`config.mk`:
```
export PLATFORM = ihp-sg13g2
export DESIGN_NAME = oled_spi_driver
export DESIGN_NICKNAME = d
export VERILOG_FILES = /design/src/rtl/oled_pkg.sv /design/src/rtl/oled_init_rom.sv /design/src/rtl/oled_spi_driver.sv
export SDC_FILE = /design/constraint.sdc
export NUM_CORES = 1
export LEC_CHECK = 0
export BUFFER_PORTS_ARGS = -buffer_cell sg13g2_buf_2
export CELL_PAD_IN_SITES_DETAIL_PLACEMENT = 0
export CELL_PAD_IN_SITES_GLOBAL_PLACEMENT = 2
export CORE_MARGIN = 20
export CORE_UTILIZATION = 41
export CTS_CLUSTER_SIZE = 4
export DETAILED_ROUTE_END_ITERATION = 8
export PLACE_DENSITY = 0.8
export SLEW_MARGIN = 20
export SYNTH_ARGS = -nofsm -noshare
export SYNTH_HDL_FRONTEND = slang
export SYNTH_SLANG_ARGS = --single-unit
```
`constraint.sdc`:
```
create_clock -name clk -period 3.7 [get_ports clk]
set_clock_uncertainty 0.05 [all_clocks]
set_input_delay 0.37 -clock clk [delete_from_list [all_inputs] [get_ports clk]]
set_output_delay 0.37 -clock clk [all_outputs]
set_load 0.005 [all_outputs]
```
`src/rtl/oled_pkg.sv`:
```
// Shared SSD1306 command codes, frame geometry and FSM encodings for the OLED SPI driver.
// Latency: n/a (constants only).
// Backpressure: n/a.
package oled_pkg;

    localparam logic [7:0] DISPLAY_OFF   = 8'hAE;
    localparam logic [7:0] DISPLAY_ON    = 8'hAF;
    localparam logic [7:0] SET_COL_ADDR  = 8'h21;
    localparam logic [7:0] SET_PAGE_ADDR = 8'h22;
    localparam logic [7:0] CHARGE_PUMP   = 8'h8D;
    localparam logic [7:0] MEM_MODE      = 8'h20;

    localparam int FRAME_BYTES = 1024;
    localparam int ADDR_LEN    = 6;

    typedef enum logic [2:0] {
        RST_LOW,
        RST_WAIT,
        INIT_LOAD,
        ADDR_LOAD,
        FETCH,
        SHIFT,
        GAP
    } state_t;

    // What the byte currently on the wire is, so GAP knows how to advance.
    typedef enum logic [1:0] {
        KIND_INIT,
        KIND_ADDR,
        KIND_PIX
    } kind_t;

endpackage

```
`src/rtl/oled_init_rom.sv`:
```
// Combinational init-list ROM; the 6-byte address window sits at offsets INIT_LEN..INIT_LEN+5.
// Latency: 0 clk (pure lookup).
// Backpressure: none.
module oled_init_rom #(
    parameter int INIT_LEN = 25
) (
    input  logic [4:0] addr,
    output logic [7:0] dat
);
    import oled_pkg::*;

    localparam logic [4:0] INIT_BASE = 5'(INIT_LEN);

    logic [4:0] off;

    always_comb begin
        off = addr - INIT_BASE;
        dat = 8'h00;
        if (addr < INIT_BASE) begin
            case (addr)
                5'd0:    dat = DISPLAY_OFF;
                5'd1:    dat = 8'hD5;
                5'd2:    dat = 8'h80;
                5'd3:    dat = 8'hA8;
                5'd4:    dat = 8'h3F;
                5'd5:    dat = 8'hD3;
                5'd6:    dat = 8'h00;
                5'd7:    dat = 8'h40;
                5'd8:    dat = CHARGE_PUMP;
                5'd9:    dat = 8'h14;
                5'd10:   dat = MEM_MODE;
                5'd11:   dat = 8'h00;       // horizontal addressing
                5'd12:   dat = 8'hA1;
                5'd13:   dat = 8'hC8;
                5'd14:   dat = 8'hDA;
                5'd15:   dat = 8'h12;
                5'd16:   dat = 8'h81;
                5'd17:   dat = 8'hCF;
                5'd18:   dat = 8'hD9;
                5'd19:   dat = 8'hF1;
                5'd20:   dat = 8'hDB;
                5'd21:   dat = 8'h40;
                5'd22:   dat = 8'hA4;
                5'd23:   dat = 8'hA6;
                5'd24:   dat = DISPLAY_ON;
                default: dat = 8'h00;
            endcase
        end else begin
            case (off)
                5'd0:    dat = SET_COL_ADDR;
                5'd1:    dat = 8'h00;
                5'd2:    dat = 8'h7F;
                5'd3:    dat = SET_PAGE_ADDR;
                5'd4:    dat = 8'h00;
                5'd5:    dat = 8'h07;
                default: dat = 8'h00;
            endcase
        end
    end

endmodule

```
`src/rtl/oled_spi_driver.sv`:
```
// SSD1306 bring-up (reset pulse + init list) then endless frames of address window + 1024 pixel bytes.
// Latency: byte_counter leads data_in capture by 2 clk; each byte is 16*CLK_DIV SHIFT + CLK_DIV GAP clk.
// Backpressure: none; the upstream image controller must answer byte_counter within 1 clk.
module oled_spi_driver #(
    parameter int CLK_DIV      = 4,
    parameter int RESET_CYCLES = 270000,
    parameter int INIT_LEN     = 25
) (
    input  logic       clk,
    input  logic       rst_n,
    input  logic [7:0] data_in,
    output logic [9:0] byte_counter,
    output logic       oled_sclk,
    output logic       oled_sdin,
    output logic       oled_dc,
    output logic       oled_cs_n,
    output logic       oled_res_n,
    output logic       init_done,
    output logic       frame_done
);
    import oled_pkg::*;

    localparam int DIV_W = $clog2(CLK_DIV);
    localparam int RST_W = $clog2(RESET_CYCLES + 1);

    localparam logic [DIV_W-1:0] DIV_LAST  = DIV_W'(CLK_DIV - 1);
    localparam logic [RST_W-1:0] RST_LAST  = RST_W'(RESET_CYCLES - 1);
    localparam logic [4:0]       INIT_LAST = 5'(INIT_LEN - 1);
    localparam logic [4:0]       INIT_BASE = 5'(INIT_LEN);
    localparam logic [4:0]       ADDR_LAST = 5'(ADDR_LEN - 1);
    localparam logic [9:0]       PIX_LAST  = 10'(FRAME_BYTES - 1);

    state_t           state;
    state_t           state_nxt;
    kind_t            kind;
    logic [RST_W-1:0] reset_cnt;
    logic [DIV_W-1:0] div_cnt;
    logic [2:0]       bit_cnt;
    logic [7:0]       sreg;
    logic [4:0]       idx;
    logic [4:0]       rom_addr;
    logic [7:0]       rom_dat;
    logic [9:0]       pix_idx;
    logic             sclk_q;
    logic             dc_q;

    logic div_last;
    logic rst_last;
    logic fetch_last;
    logic bit_done;
    logic gap_end;
    logic last_init;
    logic last_addr;
    logic last_pix;
    logic counting;

    oled_init_rom #(
        .INIT_LEN (INIT_LEN)
    ) u_rom (
        .addr (rom_addr),
        .dat  (rom_dat)
    );

    assign div_last   = (div_cnt == DIV_LAST);
    assign rst_last   = (reset_cnt == RST_LAST);
    assign fetch_last = (div_cnt == DIV_W'(1));
    // bit_done marks the SCLK high->low transition, where the next bit is shifted out.
    assign bit_done   = (state == SHIFT) && div_last && sclk_q;
    assign gap_end    = (state == GAP) && div_last;
    assign last_init  = (idx == INIT_LAST);
    assign last_addr  = (idx == ADDR_LAST);
    assign last_pix   = (pix_idx == PIX_LAST);
    assign counting   = (state == FETCH) || (state == SHIFT) || (state == GAP);

    assign oled_sclk  = sclk_q;
    assign oled_sdin  = sreg[7];
    assign oled_dc    = dc_q;

    always_ff @(posedge clk or negedge rst_n) begin
        if (!rst_n) begin
            state <= RST_LOW;
        end else begin
            state <= state_nxt;
        end
    end

    always_comb begin
        state_nxt = state;
        case (state)
            RST_LOW:   if (rst_last) state_nxt = RST_WAIT;
            RST_WAIT:  if (rst_last) state_nxt = INIT_LOAD;
            INIT_LOAD: state_nxt = SHIFT;
            ADDR_LOAD: state_nxt = SHIFT;
            FETCH:     if (fetch_last) state_nxt = SHIFT;
            SHIFT:     if (bit_done && bit_cnt == 3'd7) state_nxt = GAP;
            GAP: begin
                if (div_last) begin
                    case (kind)
                        KIND_INIT: state_nxt = last_init ? ADDR_LOAD : INIT_LOAD;
                        KIND_ADDR: state_nxt = last_addr ? FETCH : ADDR_LOAD;
                        default:   state_nxt = last_pix ? ADDR_LOAD : FETCH;
                    endcase
                end
            end
            default:   state_nxt = RST_LOW;
        endcase
    end

    always_comb begin
        oled_res_n = (state != RST_LOW);
        oled_cs_n  = (state != SHIFT);
        rom_addr   = (kind == KIND_ADDR) ? (idx + INIT_BASE) : idx;
    end

    always_ff @(posedge clk or negedge rst_n) begin
        if (!rst_n) begin
            reset_cnt <= '0;
            div_cnt   <= '0;
            bit_cnt   <= '0;
            sclk_q    <= 1'b0;
            sreg      <= 8'h00;
        end else begin
            if ((state == RST_LOW || state == RST_WAIT) && !rst_last) begin
                reset_cnt <= reset_cnt + 1'b1;
            end else begin
                reset_cnt <= '0;
            end

            if (counting && state_nxt == state && !div_last) begin
                div_cnt <= div_cnt + 1'b1;
            end else begin
                div_cnt <= '0;
            end

            if (state == SHIFT) begin
                if (div_last) sclk_q <= ~sclk_q;
            end else begin
                sclk_q <= 1'b0;
            end

            if (bit_done) begin
                bit_cnt <= bit_cnt + 1'b1;
            end else if (state != SHIFT) begin
                bit_cnt <= '0;
            end

            if (state == INIT_LOAD || state == ADDR_LOAD) begin
                sreg <= rom_dat;
            end else if (state == FETCH && fetch_last) begin
                sreg <= data_in;
            end else if (bit_done) begin
                sreg <= {sreg[6:0], 1'b0};
            end
        end
    end

    // Byte bookkeeping: kind/dc change on entry to LOAD/FETCH so dc is stable through GAP.
    always_ff @(posedge clk or negedge rst_n) begin
        if (!rst_n) begin
            kind         <= KIND_INIT;
            dc_q         <= 1'b0;
            idx          <= '0;
            pix_idx      <= '0;
            byte_counter <= '0;
            init_done    <= 1'b0;
            frame_done   <= 1'b0;
        end else begin
            frame_done <= 1'b0;

            if (state_nxt != state) begin
                case (state_nxt)
                    INIT_LOAD: begin kind <= KIND_INIT; dc_q <= 1'b0; end
                    ADDR_LOAD: begin kind <= KIND_ADDR; dc_q <= 1'b0; end
                    FETCH:     begin kind <= KIND_PIX;  dc_q <= 1'b1; end
                    default: ;
                endcase
            end

            if (gap_end && state_nxt == FETCH) begin
                byte_counter <= (kind == KIND_PIX) ? (pix_idx + 1'b1) : 10'd0;
            end

            if (gap_end) begin
                case (kind)
                    KIND_INIT: begin
                        if (last_init) begin
                            idx       <= '0;
                            init_done <= 1'b1;
                        end else begin
                            idx <= idx + 1'b1;
                        end
                    end
                    KIND_ADDR: begin
                        if (last_addr) begin
                            idx     <= '0;
                            pix_idx <= '0;
                        end else begin
                            idx <= idx + 1'b1;
                        end
                    end
                    default: begin
                        pix_idx <= pix_idx + 1'b1;
                        if (last_pix) frame_done <= 1'b1;
                    end
                endcase
            end
        end
    end

endmodule

```
==> results of run 1 <==
[worst paths after layout]
kind	endpoint	slack [ns]	cells after the start
hold / removal	sreg[4]	0.24	2
max in group asynchronous	byte_counter[3]	2.64	4
hold reg to reg	sreg[4]	0.24	2
setup reg to reg	byte_counter[2]	1.63	9
setup / recovery	byte_counter[2]	1.63	9
min in group asynchronous	reset_cnt[16]	0.45	2
[metrics by stage]
stage               instances  power (uW)
finish                    610        1890
global route              610        1950
CTS                       610        1910
detailed placement        579         971
global placement          579         971
floorplan                 555         958
[per-layer routing]
| metal | global-route usage (%) | vias up | routed length (um) | part of all wire, % |
|---|---|---|---|---|
| Metal5 | 0 | - | 7 | 0.045 |
| Metal4 | 0.0142 | 4 | 364 | 2.3 |
| Metal3 | 11.3 | 88 | 7420 | 47 |
| Metal2 | 16.8 | 1871 | 7930 | 50 |
| Metal1 | - | 2096 | - | - |
[state kept, by name (all words and copies together), names as in the netlist, 3 cells and up]
register      flops
reset_cnt        19
sreg              8
byte_counter     10
bit_cnt           3
state             3
pix_idx          10
idx               5
[cells in the mapped netlist (all sizes together)]
cell	number	area, um^2
o21ai	58	526
dfrbpq	66	3230
nor2	71	523
a221oi	14	203
nand4	17	185
nor3	20	189
and4	9	131
xor2	14	203
a22oi	16	174
mux2	12	218
a21oi	29	263
or2	6	54.4
nor4	7	76.2
a21o	16	203
and3	8	102
nand2	48	352
inv	14	76.2
or3	1	12.7
nand3	28	254
nand2b	17	154
buf	53	463
and2	7	63.5
nor2b	8	76.2
nand3b	2	25.4
xnor2	14	203
[power by group]
part           switching [uW]  internal (uW)
Sequential                  0            949
Combinational            10.3           3.96
Clock                     272            657
[layout make-up]
class | instances | area, um^2
repair buffers | 77 | 606
flip-flops and latches | 66 | 3230
clock buffers | 17 | 749
fillers | 1139 | 10000
multi-input cells | 422 | 4190
inverters | 14 | 76.2
clock inverters | 14 | 76.2
[critical path: cells and delay by family (launching register included)]
family / cells / cell delay, ns
AOI/OAI and AO/OA: 1 / 0.25
buffers and inverters: 3 / 0.49
and+or+nand+nor: 4 / 0.82
DFF: 1 / 0.18
muxes: 1 / 0.17
[cells by family after synthesis]
group                  after synthesis  share of synthesized area (%)
multiplexers                        12                           2.73
buffers and inverters               67                           6.77
flip-flops                          66                           40.6
AND/OR/NAND/NOR                    249                           27.6
AO/OA/AOI/OAI                      133                           17.2
XOR/XNOR                            28                           5.10
==> impl_metrics.py, run 1 <==
metrics = {
    "worst_setup_path": {
        "cp_data_required_time_ns": 3.82,
        "critPathArrivalTime_ns": 2.19,
        "cp-start-kind": "flop",
        "crit_type": "reg2reg",
        "cpMaxStageDelayCell": "nor4_1",
        "startpoint": "state[2]",
        "endpoint_kind": "flop",
        "cp_max_fo": 8,
        "cp_common_cell": "buf_1",
        "rr_startpoint": "state[2]",
        "slowest_delay_ns": 0.37,
        "crit_chain": "buf_1 > inv_1 > nor4_1 > nor3_1 > and3_2 > a221oi_1 > nor2_2 > buf_1 > mux2_1",
    },
    "logic_synthesis": {
        "synth_seq_cells": 66,
        "syn_nets": 565,
        "syn_inst": 555,
        "syn_avg_cell_area_um2": 14.3,
        "synth_seq_area_share_pct": 40.6,
        "syn-cell-area_um2": 7960,
        "yosysWarnings": 1,
        "synth_cell_types": 33,
    },
    "clock_network": {
        "post_cts_resize_count": 0,
        "cts_buffer_depth": 2,
        "hold_buffers": 0,
        "numCtsBuffers": 17,
        "htree_levels": 4,
        "clock-root-buffer": "buf_8",
        "clk_pin_slew_ns": 0.03,
        "clock-sinks": 66,
        "cts_setup_buffers": 0,
        "cts_tree": "done",
        "clk_latency_ns": 0.29,
    },
    "floorplan": {
        "initial_core_util_pct": 42.0,
        "ios": 27,
        "n_tap_cell": 0,
        "fp.dieW_um": 179,
        "die_h_um": 179,
        "num_rows": 36,
        "core-area_um2": 18900,
        "dieArea_um2": 32200,
    },
    "layout": {
        "final_cell_mix": "69 x nor2_1, 66 x dfrbpq_1, 58 x o21ai_1",
        "fin_util_pct": 47.2,
        "layout_commonest_cell": "nor2_1",
        "syn_to_final_growth_pct": 12.2,
        "insertedDiodeCount": 0,
        "layout-drive-gt1-share_pct": 8.03,
        "fin_nets": 608,
        "final_cell_area_um2": 8930,
    },
    "grt": {
        "grt_pass1_vias": 4176,
        "grt_max_degree": 17,
        "track_usage_pct": 6.88,
        "overflow": 0,
        "antenna_found_initial": 0,
        "grt_pass1_wl_um": 25700,
    },
    "sta": {
        "worst_slew_pin_slew_ns": 0.412,
        "rsz0062_at_grt": "false",
        "post-route-period-util_pct": 56.0,
        "tns_ns": 0,
        "maxSlewViolCount": 0,
        "layout_setup_ws_ns": 1.63,
        "maxSlewHeadroom_pct": 83.6,
        "max_freq_mhz": 482,
        "finalSetupViolCount": 0,
        "finalCriticalPeriod_ns": 2.07,
        "hold_slack_ns": 0.239,
        "drv_fanout": 1,
        "hold_viol_final": 0,
    },
    "flow_run": {
        "maxCapViolCount": 0,
    },
    "routing": {
        "viasPerCell": 6.65,
        "drc_errors": 0,
        "wirelength_um": 15700,
        "drt-initial-drc-count": 257,
        "wire_per_inst_um": 25.8,
        "drtPass1Iterations": 4,
        "drtAntennaViolNets": 0,
        "vias": 4059,
    },
    "place": {
        "place_area_um2": 8110,
        "hpwl_um": 11800,
        "gp_congestion": 0.492,
        "detailedPlace.worstSlack_ns": 1.60,
        "port_buffers": 26,
    },
    "worst_hold_path": {
        "hold_start": "sreg[4]",
        "hp-class": "reg2reg",
    },
    "pwr": {
        "power_density_nw_per_um2": 212,
        "static-leakage-power_uw": 0.670,
        "ir_drop_mv": 2.50,
    },
    "run_status": {
        "status": "finished with violations",
        "violations": "max-fanout violations",
    },
}
Power figures use the tool's default switching activity.
==> inputs of run 2 (changes only) <==
- ABC_AREA: unset -> 1
- CORE_UTILIZATION: 41 -> 35
- PLACE_DENSITY: 0.8 -> 0.74
- clock period: 3.7 -> 1.8 ns (I/O delays scaled with it)
==> run 2 against run 1 <==
The flow still finishes with violations (max-fanout violations). Clock-buffer cell count unchanged. Clock power up 100%. Wire length is 18% lower. Sequential cell count stayed put. Cell count is 2.5% higher. Core utilization shrank 3.1 points. Sequential power grew 110%. Fmax increased by 26%. Total power rose by 110%. Critical path depth rose by 4. Die area is 1.1% higher. Sequential share of layout area grew 2.3 points.
==> impl_metrics.py, run 2 <==
metrics = {
    "grt": {
        "grt_pass1_vias": 3627,
        "antenna_found_initial": 0,
        "overflow": 0,
        "track_usage_pct": 5.41,
        "grt_pass1_wl_um": 20800,
        "grt_max_degree": 17,
    },
    "sta": {
        "maxSlewViolCount": 0,
        "hold_viol_final": 0,
        "max_freq_mhz": 609,
        "finalCriticalPeriod_ns": 1.64,
        "drv_fanout": 1,
        "maxSlewHeadroom_pct": 88.1,
        "post-route-period-util_pct": 91.2,
        "finalSetupViolCount": 0,
        "worst_slew_pin_slew_ns": 0.298,
        "hold_slack_ns": 0.0430,
    },
    "layout": {
        "fin_nets": 623,
        "multiInputGateArea_um2": 3140,
        "ff_latch_area_um2": 3240,
        "reg_top3": "reset_cnt x19, byte_counter x10, pix_idx x10",
        "largest_reg_flops": 19,
        "syn_to_final_growth_pct": 21.9,
        "nFillCells": 1212,
        "insertedDiodeCount": 0,
        "regMostFlops": "reset_cnt",
        "layout-drive-gt1-share_pct": 13.1,
        "layout_commonest_cell": "nand2_1",
        "final_cell_mix": "97 x nand2_1, 84 x inv_1, 67 x buf_1",
    },
    "place": {
        "port_buffers": 26,
        "hpwl_um": 9980,
        "gp_congestion": 0.502,
    },
    "clock_network": {
        "cts_buffer_depth": 2,
        "clock-sinks": 66,
        "htree_levels": 4,
        "cts_tree": "done",
        "clk_latency_ns": 0.29,
        "clk_pin_slew_ns": 0.03,
        "clock-root-buffer": "buf_8",
        "numCtsBuffers": 17,
        "hold_buffers": 0,
    },
    "routing": {
        "drtPass1Iterations": 4,
        "viasPerCell": 5.61,
        "drt-initial-drc-count": 113,
        "drc_errors": 0,
        "vias": 3509,
        "drtAntennaViolNets": 0,
        "wirelength_um": 12900,
        "wire_per_inst_um": 20.6,
    },
    "logic_synthesis": {
        "synthTopCellsByArea": "dfrbpq_1 47%, nand2_1 11%, o21ai_1 6.7%",
        "synth_cell_types": 28,
        "syn_nets": 520,
        "synthTopCellsByCount": "103 x nand2_1, 73 x inv_1, 66 x dfrbpq_1, 56 x nor2_1, 51 x o21ai_1",
        "syn_inst": 510,
        "ys.flop_type": "dfrbpq_1",
        "syn-cell-area_um2": 6900,
        "syn_avg_cell_area_um2": 13.5,
        "yosysMostFrequentCell": "nand2_1",
        "synth_top_area_share_pct": 46.9,
        "yosys.area.top_type": "dfrbpq_1",
        "synth_seq_cells": 66,
        "synth_seq_area_share_pct": 46.9,
        "yosysWarnings": 1,
    },
    "pwr": {
        "p_sw_share_pct": 14.8,
        "comb_power_share_pct": 0.8,
        "power_density_nw_per_um2": 462,
        "netSwitchingPower_uw": 575,
        "ir_drop_mv": 20.9,
        "finalPower_uw": 3890,
        "p_int_uw": 3310,
        "static-leakage-power_uw": 0.701,
        "seqPwrFrac_pct": 50.2,
        "p_clk_share_pct": 49.0,
    },
    "floorplan": {
        "num_rows": 36,
        "die_h_um": 180,
        "ios": 27,
        "dieArea_um2": 32500,
        "initial_core_util_pct": 36.2,
        "n_tap_cell": 0,
        "core-area_um2": 19100,
        "fp.dieW_um": 180,
    },
    "flow_run": {
        "maxCapViolCount": 0,
    },
    "worst_setup_path": {
        "reg2regPathDepth": 13,
        "rr_startpoint": "state[1]",
        "cp_max_fo": 4,
        "cp_data_required_time_ns": 1.91,
        "cpMaxStageDelayCell": "dfrbpq_1",
        "crit_end": "byte_counter[2]",
        "path_buf_inv": 3,
        "cp_common_cell": "nand3_1",
        "critPathArrivalTime_ns": 1.75,
        "startpoint": "state[1]",
        "cp-start-kind": "flop",
        "cp.depth": 13,
        "r2r-end": "byte_counter[2]",
        "r2r_setup_slack_ns": 0.16,
        "slowest_delay_ns": 0.20,
        "critPathTopFamily": "simple AND/OR/NAND/NOR gates",
        "endpoint_kind": "flop",
        "crit_chain": "inv_1 > nand2_1 > nor2_1 > nand3_1 > nor2_2 > o21ai_1 > a21oi_1 > nand3_1 > nor2_2 > nand3_1 > buf_4 > buf_2 > o21ai_1",
        "crit_type": "reg2reg",
    },
    "worst_hold_path": {
        "hp-class": "in2reg",
        "hold_depth": 3,
        "hold_start": "data_in[0]",
    },
    "run_status": {
        "status": "finished with violations",
        "violations": "max-fanout violations",
    },
}
## run 2: layout make-up
type                       count  area share, %
multi-input combinational    354           37.3
inverter                      74           4.88
clock buffer                  17           8.91
clock inverter                14          0.906
sequential                    66           38.5
timing repair buffer         100           9.54
## run 2: worst min-delay path by stage
stage                   end  slack [ns]
4_1_cts             sreg[0]        0.03
3_3_place_gp   reset_cnt[0]        0.21
3_5_place_dp   reset_cnt[0]        0.21
6_report            sreg[0]        0.04
2_1_floorplan  reset_cnt[0]        0.20
5_1_grt             sreg[0]        0.05
## run 2: repair_timing
action | CTS | global route
endpoints found under the setup margin | 0 | 18
setup buffers | 0 | 14
resized for setup | 0 | 20
## run 2: tightest hold or removal path, stage by stage
cell and delay, ns:
buf_2 0.05, nand2_1 0.05, nand3_1 0.04
## run 2: power by group through the flow
| stage | Sequential [uW] | Clock (uW) | Combinational [uW] |
|---|---|---|---|
| floorplan | 1970 | 0 | 0.0447 |
| global placement | 1970 | 0 | 31.2 |
| detailed placement | 1970 | 0 | 31.5 |
| CTS | 1950 | 1940 | 31.7 |
| global route | 1950 | 1990 | 34.4 |
| finish | 1950 | 1900 | 30.7 |
## run 2: cell families after synthesis
kind of cell | after synthesis | synth area share [%]
AO/OA/AOI/OAI | 75 | 10.0
XOR/XNOR | 12 | 2.53
flip-flops | 66 | 46.9
buffers and inverters | 90 | 8.29
AND/OR/NAND/NOR | 267 | 32.3
## run 2: per-layer routing
layer	routed length, um	up-vias	global-route usage [%]
Metal2	6930	1563	13.0
Metal1	-	1916	-
Metal4	125	0	0
Metal3	5800	30	9.05
Metal5	0	-	0
## run 2: per-stage QoR
| stage | TNS (ns) | std cells | setup WS, ns | instance area (um^2) | utilization [%] |
|---|---|---|---|---|---|
| finish | 0 | 625 | 0.159 | 8410 | 44.1 |
| global route | -0.202 | 625 | -0.0241 | 8410 | 44.1 |
| CTS | 0 | 611 | 0.0114 | 8230 | 43.2 |
| detailed placement | 0 | 580 | 0.0532 | 7400 | 38.8 |
| global placement | 0 | 580 | 0.115 | 7400 | 38.8 |
| floorplan | 0 | 510 | 0.251 | 6900 | - |
